==> src/rtl/image_mem_writer.sv <==
// rtl/image_mem_writer.sv - loads a width/height-prefixed byte stream into RAM
// A 4-byte big-endian header (width, height) is written to fixed RAM slots, then width*height pixel bytes follow.

module image_mem_writer #(
   parameter logic [17:0] BASE_ADDRESS = 18'h10,
   parameter int unsigned MAX_PIXELS   = 262128
) (
   input  logic        clk,
   input  logic        rst,
   input  logic        start,
   input  logic [7:0]  in_data,
   input  logic        in_valid,
   output logic        in_ready,
   output logic [17:0] wraddress,
   output logic [7:0]  data,
   output logic        wren,
   output logic        busy,
   output logic        done,
   output logic        error,
   output logic [15:0] img_width,
   output logic [15:0] img_height
);

   typedef enum logic [2:0] {
      IDLE,
      HDR_WH,
      HDR_WL,
      HDR_HH,
      HDR_HL,
      CHECK,
      PIXELS,
      ERROR
   } state_t;

   state_t      state;
   state_t      state_nxt;
   logic [17:0] pix_cnt;
   logic [17:0] last_idx;
   logic [31:0] product;
   logic        xfer;
   logic        size_bad;
   logic        last_pix;

   assign product  = 32'(img_width) * 32'(img_height);
   assign size_bad = (product == 32'd0) || (product > MAX_PIXELS);
   assign xfer     = in_valid && in_ready;
   assign last_pix = (pix_cnt == last_idx);
   assign busy     = (state != IDLE) && (state != ERROR);
   assign error    = (state == ERROR);

   always_comb begin
      state_nxt = state;
      in_ready  = 1'b0;
      case (state)
         IDLE, ERROR: begin
            if (start) state_nxt = HDR_WH;
         end
         HDR_WH: begin
            in_ready = 1'b1;
            if (in_valid) state_nxt = HDR_WL;
         end
         HDR_WL: begin
            in_ready = 1'b1;
            if (in_valid) state_nxt = HDR_HH;
         end
         HDR_HH: begin
            in_ready = 1'b1;
            if (in_valid) state_nxt = HDR_HL;
         end
         HDR_HL: begin
            in_ready = 1'b1;
            if (in_valid) state_nxt = CHECK;
         end
         CHECK: begin
            state_nxt = size_bad ? ERROR : PIXELS;
         end
         PIXELS: begin
            in_ready = 1'b1;
            if (in_valid && last_pix) state_nxt = IDLE;
         end
         default: state_nxt = IDLE;
      endcase
   end

   // Write port is fully registered: each transfer shows up on the RAM bus one cycle later.
   always_ff @(posedge clk) begin
      if (rst) begin
         state      <= IDLE;
         wren       <= 1'b0;
         done       <= 1'b0;
         wraddress  <= 18'h0;
         data       <= 8'h0;
         img_width  <= 16'h0;
         img_height <= 16'h0;
         pix_cnt    <= 18'h0;
         last_idx   <= 18'h0;
      end else begin
         state <= state_nxt;
         wren  <= 1'b0;
         done  <= 1'b0;
         if (state == CHECK) begin
            pix_cnt  <= 18'h0;
            last_idx <= product[17:0] - 18'd1;
         end
         if (xfer) begin
            wren <= 1'b1;
            data <= in_data;
            case (state)
               HDR_WH: begin
                  wraddress        <= 18'h0;
                  img_width[15:8]  <= in_data;
               end
               HDR_WL: begin
                  wraddress        <= 18'h1;
                  img_width[7:0]   <= in_data;
               end
               HDR_HH: begin
                  wraddress        <= 18'h4;
                  img_height[15:8] <= in_data;
               end
               HDR_HL: begin
                  wraddress        <= 18'h5;
                  img_height[7:0]  <= in_data;
               end
               PIXELS: begin
                  wraddress <= BASE_ADDRESS + pix_cnt;
                  pix_cnt   <= pix_cnt + 18'd1;
                  done      <= last_pix;
               end
               default: wren <= 1'b0;
            endcase
         end
      end
   end

endmodule

==> config.mk <==
export PLATFORM = ihp-sg13g2
export DESIGN_NAME = image_mem_writer
export DESIGN_NICKNAME = d
export VERILOG_FILES = /design/src/rtl/image_mem_writer.sv
export SDC_FILE = /design/constraint.sdc
export NUM_CORES = 1
export LEC_CHECK = 0
export BUFFER_PORTS_ARGS = -buffer_cell sg13g2_buf_2
export CORE_UTILIZATION = 55
export CTS_BUF_LIST = sg13g2_buf_8
export CTS_CLUSTER_DIAMETER = 40
export DETAILED_ROUTE_END_ITERATION = 6
export GPL_TIMING_DRIVEN = 1
export PLACE_DENSITY = 0.71
export SLEW_MARGIN = 40
export SYNTH_ARGS = -nofsm -noshare
export SYNTH_HDL_FRONTEND = slang
export SYNTH_SLANG_ARGS = --single-unit
==> constraint.sdc <==
create_clock -name clk -period 6.7 [get_ports clk]
set_input_delay 0.335 -clock clk [delete_from_list [all_inputs] [get_ports clk]]
set_output_delay 0.335 -clock clk [all_outputs]
set_load 0.01 [all_outputs]
==> results.ini, run 1 <==
[synthesis]
synth_xor_area_frac=0.1932
seq_area_frac_synth=0.1409
ys_top_cells_by_count=nand2_1, xnor2_1, a21oi_1
synth_comb_area_leader=simple AND/OR/NAND/NOR gates
synth_cell_types=39
ys_seq_elements=99
synthCells=2989
synthSimpleGateAreaFrac=0.3302
syn_area_mm2=0.03442
synth-main-ff-cell=dfrbpq_1
yosysWarningCount=1
synth.most_common_cell=nand2_1
synth_area_leaders=dfrbpq_1, xnor2_1, nand2_1
synth_compound_area_frac=0.1927
synth_area_leader_cell=dfrbpq_1
muxShareOfSynthArea=0.01861
synth_top_area_frac=0.1409
synth.avg_cell_area_um2=11.52

[timing]
drv_fanout=1
final-max-slew-violation-count=0
rsz0062_at_grt=false
max_slew_margin=0.7810
tightestPinTransition_ps=549.1
fin_tns_setup_ps=0
finalClockSkew_ps=6.224
hold_violations=0
min_period_over_period=0.7382
fin_ws_ps=1754
hold_ws_ps=281.6
finalSetupViolations=0
fin_crit_ps=4946
max_freq_ghz=0.2022

[setup_path]
cp-end-kind=flip-flop
critical_path.max_stage_delay_ps=320
critPathMaxFanout=8
worstPathArrival_ps=5030
critical_path_class=flip-flop to flip-flop
cp_data_required_time_ps=6790
slowest_stage=xnor2_1
worst_setup_path_start_kind=flip-flop
crit_start=img_height[3]
rr_startpoint=img_height[3]
cpMostUsedCell=xnor2_1

[die]
dieArea_mm2=0.08132
ios=75
tap_cells=0
die_x_um=285.2
core_mm2=0.06133
rows=65
die_y_um=285.2
start_util=0.5612

[global_routing]
grt_overflow_total=0
antenna_found_initial=0
gr-usage-all-layers=0.1144
grt_pass1_vias=18148
grt_first_pass_wirelength_mm=114.5
grt_max_degree=17

[routing]
dr.pass1.iters=5
first_iter_violations=1457
routedWlPerCell_um=24.39
routed-wl-metal3_mm=29.95
wl_mm=74.19
antenna_left=0
wl_metal4_mm=5.346
vias=20090
wl_metal2_mm=38.79
via_per_inst=6.604
drc=0

[clock_network]
hold_buffers=0
cts_root_buffer=buf_8
cts.sinks=99
clk_pin_slew_ps=30
cts_resized=0
cts_buffers=17
cts_tree=done
cts_htree_levels=4
cts_setup_buffers=0
clockBufferDepth=2
insertion_delay_ps=230

[run_status]
status=finished with violations
violations=max-fanout violations

[power_and_ir_drop]
p_leak_uw=1.814
vdd_drop_max_mv=2.900
power.density_mw_per_mm2=36.69
p_total_uw=1240

[place]
io_buffers=74
dp_hpwl_mm=61.97
pre_cts_slack_ps=1868
dp_cells=3012
gp_congestion=0.4884

[hold_path]
hold_class=flip-flop to flip-flop
worstHoldStart=wraddress[9]

[finish]
fin_cells=3042
drive_gt1_frac=0.04142
syn_to_final_growth_pct=-1.792
fin_nets=3043
diodes=0

[job]
max_cap_violations=0

[placed cells by master (no fill, tap or decap), types with 45 or more instances in the layout]
cell and count:
o21ai_1 226, nand4_1 81, a21oi_1 230, nand3_1 95, tiehi 99, xor2_1 126
inv_1 90, buf_1 190, nand2_1 508, a22oi_1 83, and2_1 72, or2_1 64
dfrbpq_1 99, nor2_1 207, xnor2_1 332, a21o_1 74, nor3_1 74, nand2b_1 45
buf_2 74
[critical path: cells and delay by family (launching register included)]
| kind | cells | cell delay (ps) |
|---|---|---|
| AOI/OAI and AO/OA | 8 | 1490 |
| muxes | 1 | 270 |
| DFF | 1 | 200 |
| xor gates and xnor gates | 6 | 1500 |
| buffers and inverters | 3 | 520 |
| and+or+nand+nor | 7 | 800 |
[routing by layer]
metal	GRT usage	part of all wire	vias up
Metal5	0	0.0014	-
Metal4	0.002693	0.072	6
Metal3	0.1670	0.40	872
Metal2	0.3017	0.52	9152
Metal1	-	-	10060
[power breakdown]
part | internal, uW | total (uW) | switching (uW)
combinational | 20.5 | 76.8 | 56.0
clock | 191 | 349 | 156
sequential | 808 | 814 | 5.87
[flip-flops by register name, indices dropped and copies added (netlist names)]
name and count:
img_width 16, state 3, wren 1, data 8, done 1, wraddress 18
pix_cnt 18, last_idx 18, img_height 16
[metrics by stage]
| step | instance area, um2 | utilization |
|---|---|---|
| after floorplan | 35130 | - |
| after global placement | 33330 | 0.5435 |
| after detailed placement | 33330 | 0.5435 |
| after CTS | 33800 | 0.5512 |
| after global routing | 33800 | 0.5512 |
| final | 33800 | 0.5512 |
[cell families after synthesis]
kind of cell	after synthesis
xor+xnor	458
other cells	1
mux	35
flops	99
buf+inv	417
simple gates	1321
compound gates	658
[path summary, 6_finish.rpt]
kind | end | slack [ps] | cells past startpoint
worst max-delay path | state[0] | 1750 | 25
worst min-delay path | wraddress[9] | 280 | 2
worst max register to register | state[0] | 1750 | 25
worst min register to register | wraddress[9] | 280 | 2
[final cells by class]
type	count	area [um2]
fillers	3758	27520
clock inverters	13	70.76
multi-input cells	2472	25290
flip-flops and latches	99	4850
clock buffers	17	401.0
tie cells	99	718.5
inverters	78	426.4
repair buffers	264	2050
Note: power is estimated with default switching activity, not from simulation.
==> run 2, diff against run 1 <==
--- a/config.mk
+++ b/config.mk
@@ -5,13 +5,14 @@
 export SDC_FILE = /design/constraint.sdc
 export NUM_CORES = 1
 export LEC_CHECK = 0
+export ABC_AREA = 1
 export BUFFER_PORTS_ARGS = -buffer_cell sg13g2_buf_2
 export CORE_UTILIZATION = 55
 export CTS_BUF_LIST = sg13g2_buf_8
 export CTS_CLUSTER_DIAMETER = 40
 export DETAILED_ROUTE_END_ITERATION = 6
 export GPL_TIMING_DRIVEN = 1
-export PLACE_DENSITY = 0.71
+export PLACE_DENSITY = 0.75
 export SLEW_MARGIN = 40
 export SYNTH_ARGS = -nofsm -noshare
 export SYNTH_HDL_FRONTEND = slang
==> constraint.sdc (replaced) <==
create_clock -name clk -period 4.21 [get_ports clk]
set_input_delay 0.2105 -clock clk [delete_from_list [all_inputs] [get_ports clk]]
set_output_delay 0.2105 -clock clk [all_outputs]
set_load 0.01 [all_outputs]
==> results.ini, run 2 <==
[run_status]
status=finished with violations
violations=max-fanout violations

[timing]
min_period_over_period=0.9354  ; +0.1972
max_freq_ghz=0.2539  ; +26%
drv_fanout=1  ; unchanged
fin_crit_ps=3938  ; -1008 ps
tightestPinTransition_ps=299.2  ; -250.0 ps
finalClockSkew_ps=7.482  ; +1.257 ps
finalSetupViolations=0  ; unchanged
max_slew_margin=0.8807  ; +0.09969
final-max-slew-violation-count=0  ; unchanged
hold_violations=0  ; unchanged

[setup_path]
crit_family=XOR/XNOR gates
crit_start=img_height[9]
rr_startpoint=img_height[9]
cpMostUsedCell=nand2_2
slowest_stage=dfrbpq_2
cp-end-kind=flip-flop
cp_data_required_time_ps=4330  ; -2460 ps
worst_setup_path_start_kind=flip-flop
cp_num_buf_inv=1  ; -2
critical_path_class=flip-flop to flip-flop
critical_path.max_stage_delay_ps=270  ; -50 ps
critPathMaxFanout=8  ; unchanged
worstPathArrival_ps=4050  ; -980 ps

[power_and_ir_drop]
power.density_mw_per_mm2=115.8  ; +220%
vdd_drop_max_mv=2.637  ; -9.1%
p_leak_uw=1.316  ; -27%

[clock_network]
cts_htree_levels=4  ; unchanged
cts_buffers=17  ; unchanged
cts_tree=done
cts_root_buffer=buf_8
insertion_delay_ps=240  ; about the same
cts.sinks=99  ; unchanged
clockBufferDepth=2  ; unchanged
clk_pin_slew_ps=40  ; about the same

[synthesis]
synth.avg_cell_area_um2=10.83  ; -5.9%
yosysWarningCount=1  ; unchanged
syn_area_mm2=0.02730  ; -21%
synth_area_leaders=dfrbpq_1, nand2_1, xnor2_1
ys_top_cells_by_count=nand2_1, inv_1, xnor2_1
seq_area_frac_synth=0.1777  ; +0.03673
ys_seq_elements=99  ; unchanged
synth.most_common_cell=nand2_1
synth_area_leader_cell=dfrbpq_1
synth_top_area_frac=0.1777  ; +0.03673
synthCells=2520  ; -16%
synth-main-ff-cell=dfrbpq_1
synth_cell_types=36  ; -7.7%

[routing]
first_iter_violations=1045  ; -28%
dr.pass1.iters=5  ; unchanged
wl_mm=58.03  ; -22%
drc=0  ; unchanged
antenna_left=0  ; unchanged
vias=15873  ; -21%
routedWlPerCell_um=20.89  ; -14%
via_per_inst=5.714  ; -13%

[finish]
fin_cells=2778  ; -8.7%
multi_input_area_mm2=0.01909  ; -24%
seqCellArea_mm2=0.004881  ; +0.64%
fin_nets=2779  ; -8.7%
final_util=0.6009  ; +0.04970
final_cell_mix=nand2_1, inv_1, xnor2_1, nor2_1, a21oi_1
final_common_cell=nand2_1
largestRegisters=last_idx x18, pix_cnt x18, wraddress x18
diodes=0  ; unchanged
num-fill-cells=2895  ; -23%
syn_to_final_growth_pct=7.237
drive_gt1_frac=0.1102  ; +0.06873

[die]
die_y_um=257.8  ; -9.6%
start_util=0.5603  ; -0.0009164
core_mm2=0.04872  ; -21%
die_x_um=257.8  ; -9.6%
tap_cells=0  ; unchanged
dieArea_mm2=0.06646  ; -18%
rows=58  ; -11%
ios=75  ; unchanged

[hold_path]
hold_class=input pin to flip-flop
worstHoldStart=rst

[global_routing]
grt_first_pass_wirelength_mm=91.06  ; -20%
grt_max_degree=17  ; unchanged
grt_pass1_vias=14571  ; -20%
grt_overflow_total=0  ; unchanged
gr-usage-all-layers=0.1130  ; -0.001368
antenna_found_initial=0  ; unchanged

[place]
gp_congestion=0.4859  ; -0.51%
dp_cells=2685  ; -11%
io_buffers=74  ; unchanged
dp_hpwl_mm=48.27  ; -22%

[job]
max_cap_violations=0  ; unchanged

[run 2: cell count changes after synthesis, sizes merged, moves of 59 or more]
cell / delta
xnor2: -93
o21ai: -124
buf: -223
nand2: +125
inv: +271
a21o: -59
or2: -59
nand4: -77
[run 2: worst paths after layout]
check | end | slack [ps] | cells past startpoint
worst max-delay path | state[0] | 270 | 33
worst min-delay path | wraddress[0] | 160 | 2
worst max register to register | state[0] | 270 | 33
worst min register to register | wraddress[7] | 290 | 2
[run 2: timing repair]
item / in CTS / in global routing
setup buffers: 0 / 63
endpoints found under the hold margin: 0 / 0
setup endpoints to repair: 0 / 1
resized for setup: 0 / 61
hold buffers: 0 / 0
[run 2: per-layer routing]
layer	GRT usage	share of wire	wire (um)
Metal5	0	0	0
Metal4	0.005540	0.074	4293
Metal3	0.1637	0.40	22950
Metal2	0.2967	0.53	30790
[run 2: kinds of logic (layout without fill, tap and decap cells)]
family / after synthesis / count (layout) / synth area share
and+or+nand+nor: 1203 / 1203 / 0.3615
xor gates and xnor gates: 403 / 403 / 0.2143
other: 1 / 99 / 0.0002658
DFF: 99 / 99 / 0.1777
AOI/OAI and AO/OA: 349 / 349 / 0.1212
buffers and inverters: 465 / 625 / 0.1251
[run 2: area by class of cell]
cell class              instances  share of cell area
multi-input cells            1955              0.6522
flip-flops and latches         99              0.1667
repair buffers                246             0.07468
inverters                     349             0.06575
tie cells                      99             0.02454
clock buffers                  17             0.01370
clock inverters                13            0.002417
[run 2: worst reg2reg max path, delay by kind of cell, from the launching register on]
kind / cells / stage delay (ps)
AOI/OAI and AO/OA: 2 / 180
buffers and inverters: 1 / 170
DFF: 1 / 270
and+or+nand+nor: 19 / 1290
xor gates and xnor gates: 11 / 1900
[run 2: per-stage QoR]
stage	power (uW)	cell area (um2)	setup TNS, ps	worst slack, ps	hold WS (ps)
2_1_floorplan	2468	28010	0	797.3	278.0
3_3_place_gp	2734	28070	0	235.2	291.9
3_5_place_dp	2756	28070	0	93.37	284.8
4_1_cts	3320	28540	0	73.95	140.0
5_1_grt	3572	29280	-29.59	-29.59	136.3
6_report	3389	29280	0	272.1	156.5
[run 2: power by group]
part           switching, uW  internal, uW
clock network            258           304
logic                    776           491
registers                101          1460
==> run 3, diff against run 2 <==
--- a/config.mk
+++ b/config.mk
@@ -7,12 +7,11 @@
 export LEC_CHECK = 0
 export ABC_AREA = 1
 export BUFFER_PORTS_ARGS = -buffer_cell sg13g2_buf_2
-export CORE_UTILIZATION = 55
+export CORE_UTILIZATION = 30
 export CTS_BUF_LIST = sg13g2_buf_8
 export CTS_CLUSTER_DIAMETER = 40
 export DETAILED_ROUTE_END_ITERATION = 6
 export GPL_TIMING_DRIVEN = 1
-export PLACE_DENSITY = 0.75
 export SLEW_MARGIN = 40
 export SYNTH_ARGS = -nofsm -noshare
 export SYNTH_HDL_FRONTEND = slang
==> results.ini, run 3 (synthesis gave the netlist of run 2 again) <==
[run_status]
status=finished with violations
violations=max-fanout violations

[finish]
largestRegisters=last_idx x18, pix_cnt x18, wraddress x18
fin_nets=2741  ; -1.4%
diodes=0  ; unchanged
final_util=0.3228  ; -0.2781
num-fill-cells=6306  ; +120%
final_common_cell=nand2_1
final_cell_mix=nand2_1, inv_1, xnor2_1, nor2_1, a21oi_1
drive_gt1_frac=0.1117  ; +0.001528
fin_area_mm2=0.02901  ; -0.90%
syn_to_final_growth_pct=6.267

[global_routing]
grt_overflow_total=0  ; unchanged
grt_max_degree=17  ; unchanged
gr-usage-all-layers=0.06558  ; -0.04747
grt_first_pass_wirelength_mm=89.57  ; -1.6%
grt_pass1_vias=14486  ; -0.58%
antenna_found_initial=0  ; unchanged

[routing]
first_iter_violations=625  ; -40%
via_per_inst=5.431  ; -5.0%
dr.max_layer_used=Metal5
dr.pass1.iters=5  ; unchanged
drc=0  ; unchanged
vias=14880  ; -6.3%
routedWlPerCell_um=21.09  ; +0.96%
wl_mm=57.78  ; -0.42%
wl_metal4_mm=1.658  ; -61%
antenna_left=0  ; unchanged
wl_metal2_mm=30.38  ; -1.3%
routed-wl-metal3_mm=25.70  ; +12%

[clock_network]
clk_pin_slew_ps=40  ; about the same
cts_tree=done
cts_buffers=17  ; unchanged
cts_root_buffer=buf_8
cts_htree_levels=4  ; unchanged
cts.sinks=99  ; unchanged
hold_buffers=0  ; unchanged
insertion_delay_ps=240  ; about the same
clockBufferDepth=2  ; unchanged

[timing]
max_slew_margin=0.8631  ; -0.01757
max_freq_ghz=0.2577  ; +1.5%
hold_violations=0  ; unchanged
final-max-slew-violation-count=0  ; unchanged
finalSetupViolations=0  ; unchanged
fin_crit_ps=3881  ; -56.78 ps
finalClockSkew_ps=7.568  ; +0.08601 ps
min_period_over_period=0.9219  ; -0.01349
tightestPinTransition_ps=343.2  ; +44.06 ps
fin_ws_ps=328.9  ; +56.78 ps
drv_fanout=1  ; unchanged

[die]
dieArea_mm2=0.1133  ; +71%
rows=79  ; +36%
tap_cells=0  ; unchanged
start_util=0.3038  ; -0.2565
ios=75  ; unchanged
die_y_um=336.7  ; +31%
die_x_um=336.7  ; +31%
core_mm2=0.08987  ; +84%

[place]
gp_congestion=0.4995  ; +2.8%
pre_cts_slack_ps=187.4  ; +94.08 ps
placed_cell_area_mm2=0.02821  ; +0.50%
io_buffers=74  ; unchanged
dp_hpwl_mm=49.07  ; +1.7%

[setup_path]
cpMostUsedCell=nand2_2
worst_setup_path_start_kind=flip-flop
cp-end-kind=flip-flop
critPathMaxFanout=8  ; unchanged
worstPathArrival_ps=4010  ; -40 ps
cp_data_required_time_ps=4330  ; about the same
critical_path.max_stage_delay_ps=250  ; -20 ps
critical_path_class=flip-flop to flip-flop
slowest_stage=dfrbpq_2
r2r_slack_ps=330  ; +60 ps

[power_and_ir_drop]
vdd_drop_max_mv=7.756  ; +190%
p_leak_uw=3.860  ; +190%
power.density_mw_per_mm2=118.2  ; +2.1%

[hold_path]
hold_class=input pin to flip-flop

[job]
max_cap_violations=0  ; unchanged

-- run 3: timing repair --
action | in CTS | in global routing
endpoints found under the setup margin | 0 | 1
setup buffers | 0 | 19
gates resized for setup | 0 | 61
-- run 3: per-layer routing --
metal   global-route usage  up-vias
Metal5                   0        -
Metal1                   -     8154
Metal2              0.1542     6499
Metal3              0.1111      217
Metal4           0.0005226       10
-- run 3: worst paths after layout --
kind	end	start	cells past startpoint
worst min-delay path	wraddress[0]	rst	2
worst max register to register	state[0]	img_height[5]	35
worst max-delay path	state[0]	img_height[5]	35
worst min register to register	wraddress[17]	wraddress[17]	2
-- run 3: critical path: cells and delay by family (launching register included) --
family / cells / cell delay (ps)
xor gates and xnor gates: 11 / 1580
DFF: 1 / 250
and+or+nand+nor: 19 / 1390
AOI/OAI and AO/OA: 2 / 150
buffers and inverters: 3 / 380
-- run 3: power by group --
group	internal [uW]	switching (uW)	total [uW]
Combinational	491	776	1270
Sequential	1460	124	1580
Clock	304	269	577
Total	2250	1170	3430
-- run 3: through the flow --
stage | setup TNS, ps | instances | hold slack (ps) | total power, uW
floorplan | 0 | 2618 | 278.0 | 2468
global placement | 0 | 2691 | 286.9 | 2832
detailed placement | 0 | 2691 | 290.1 | 2834
CTS | 0 | 2721 | 137.0 | 3412
global route | -42.68 | 2740 | 135.2 | 3623
finish | 0 | 2740 | 163.5 | 3428
-- run 3: final cells by class --
class	instances	area (um2)	share of cell area
inverters	349	1925	0.06635
clock inverters	13	70.76	0.002439
clock buffers	17	401.0	0.01382
repair buffers	208	1940	0.06685
flip-flops and latches	99	4886	0.1684
multi-input cells	1955	19070	0.6573
tie cells	99	718.5	0.02477
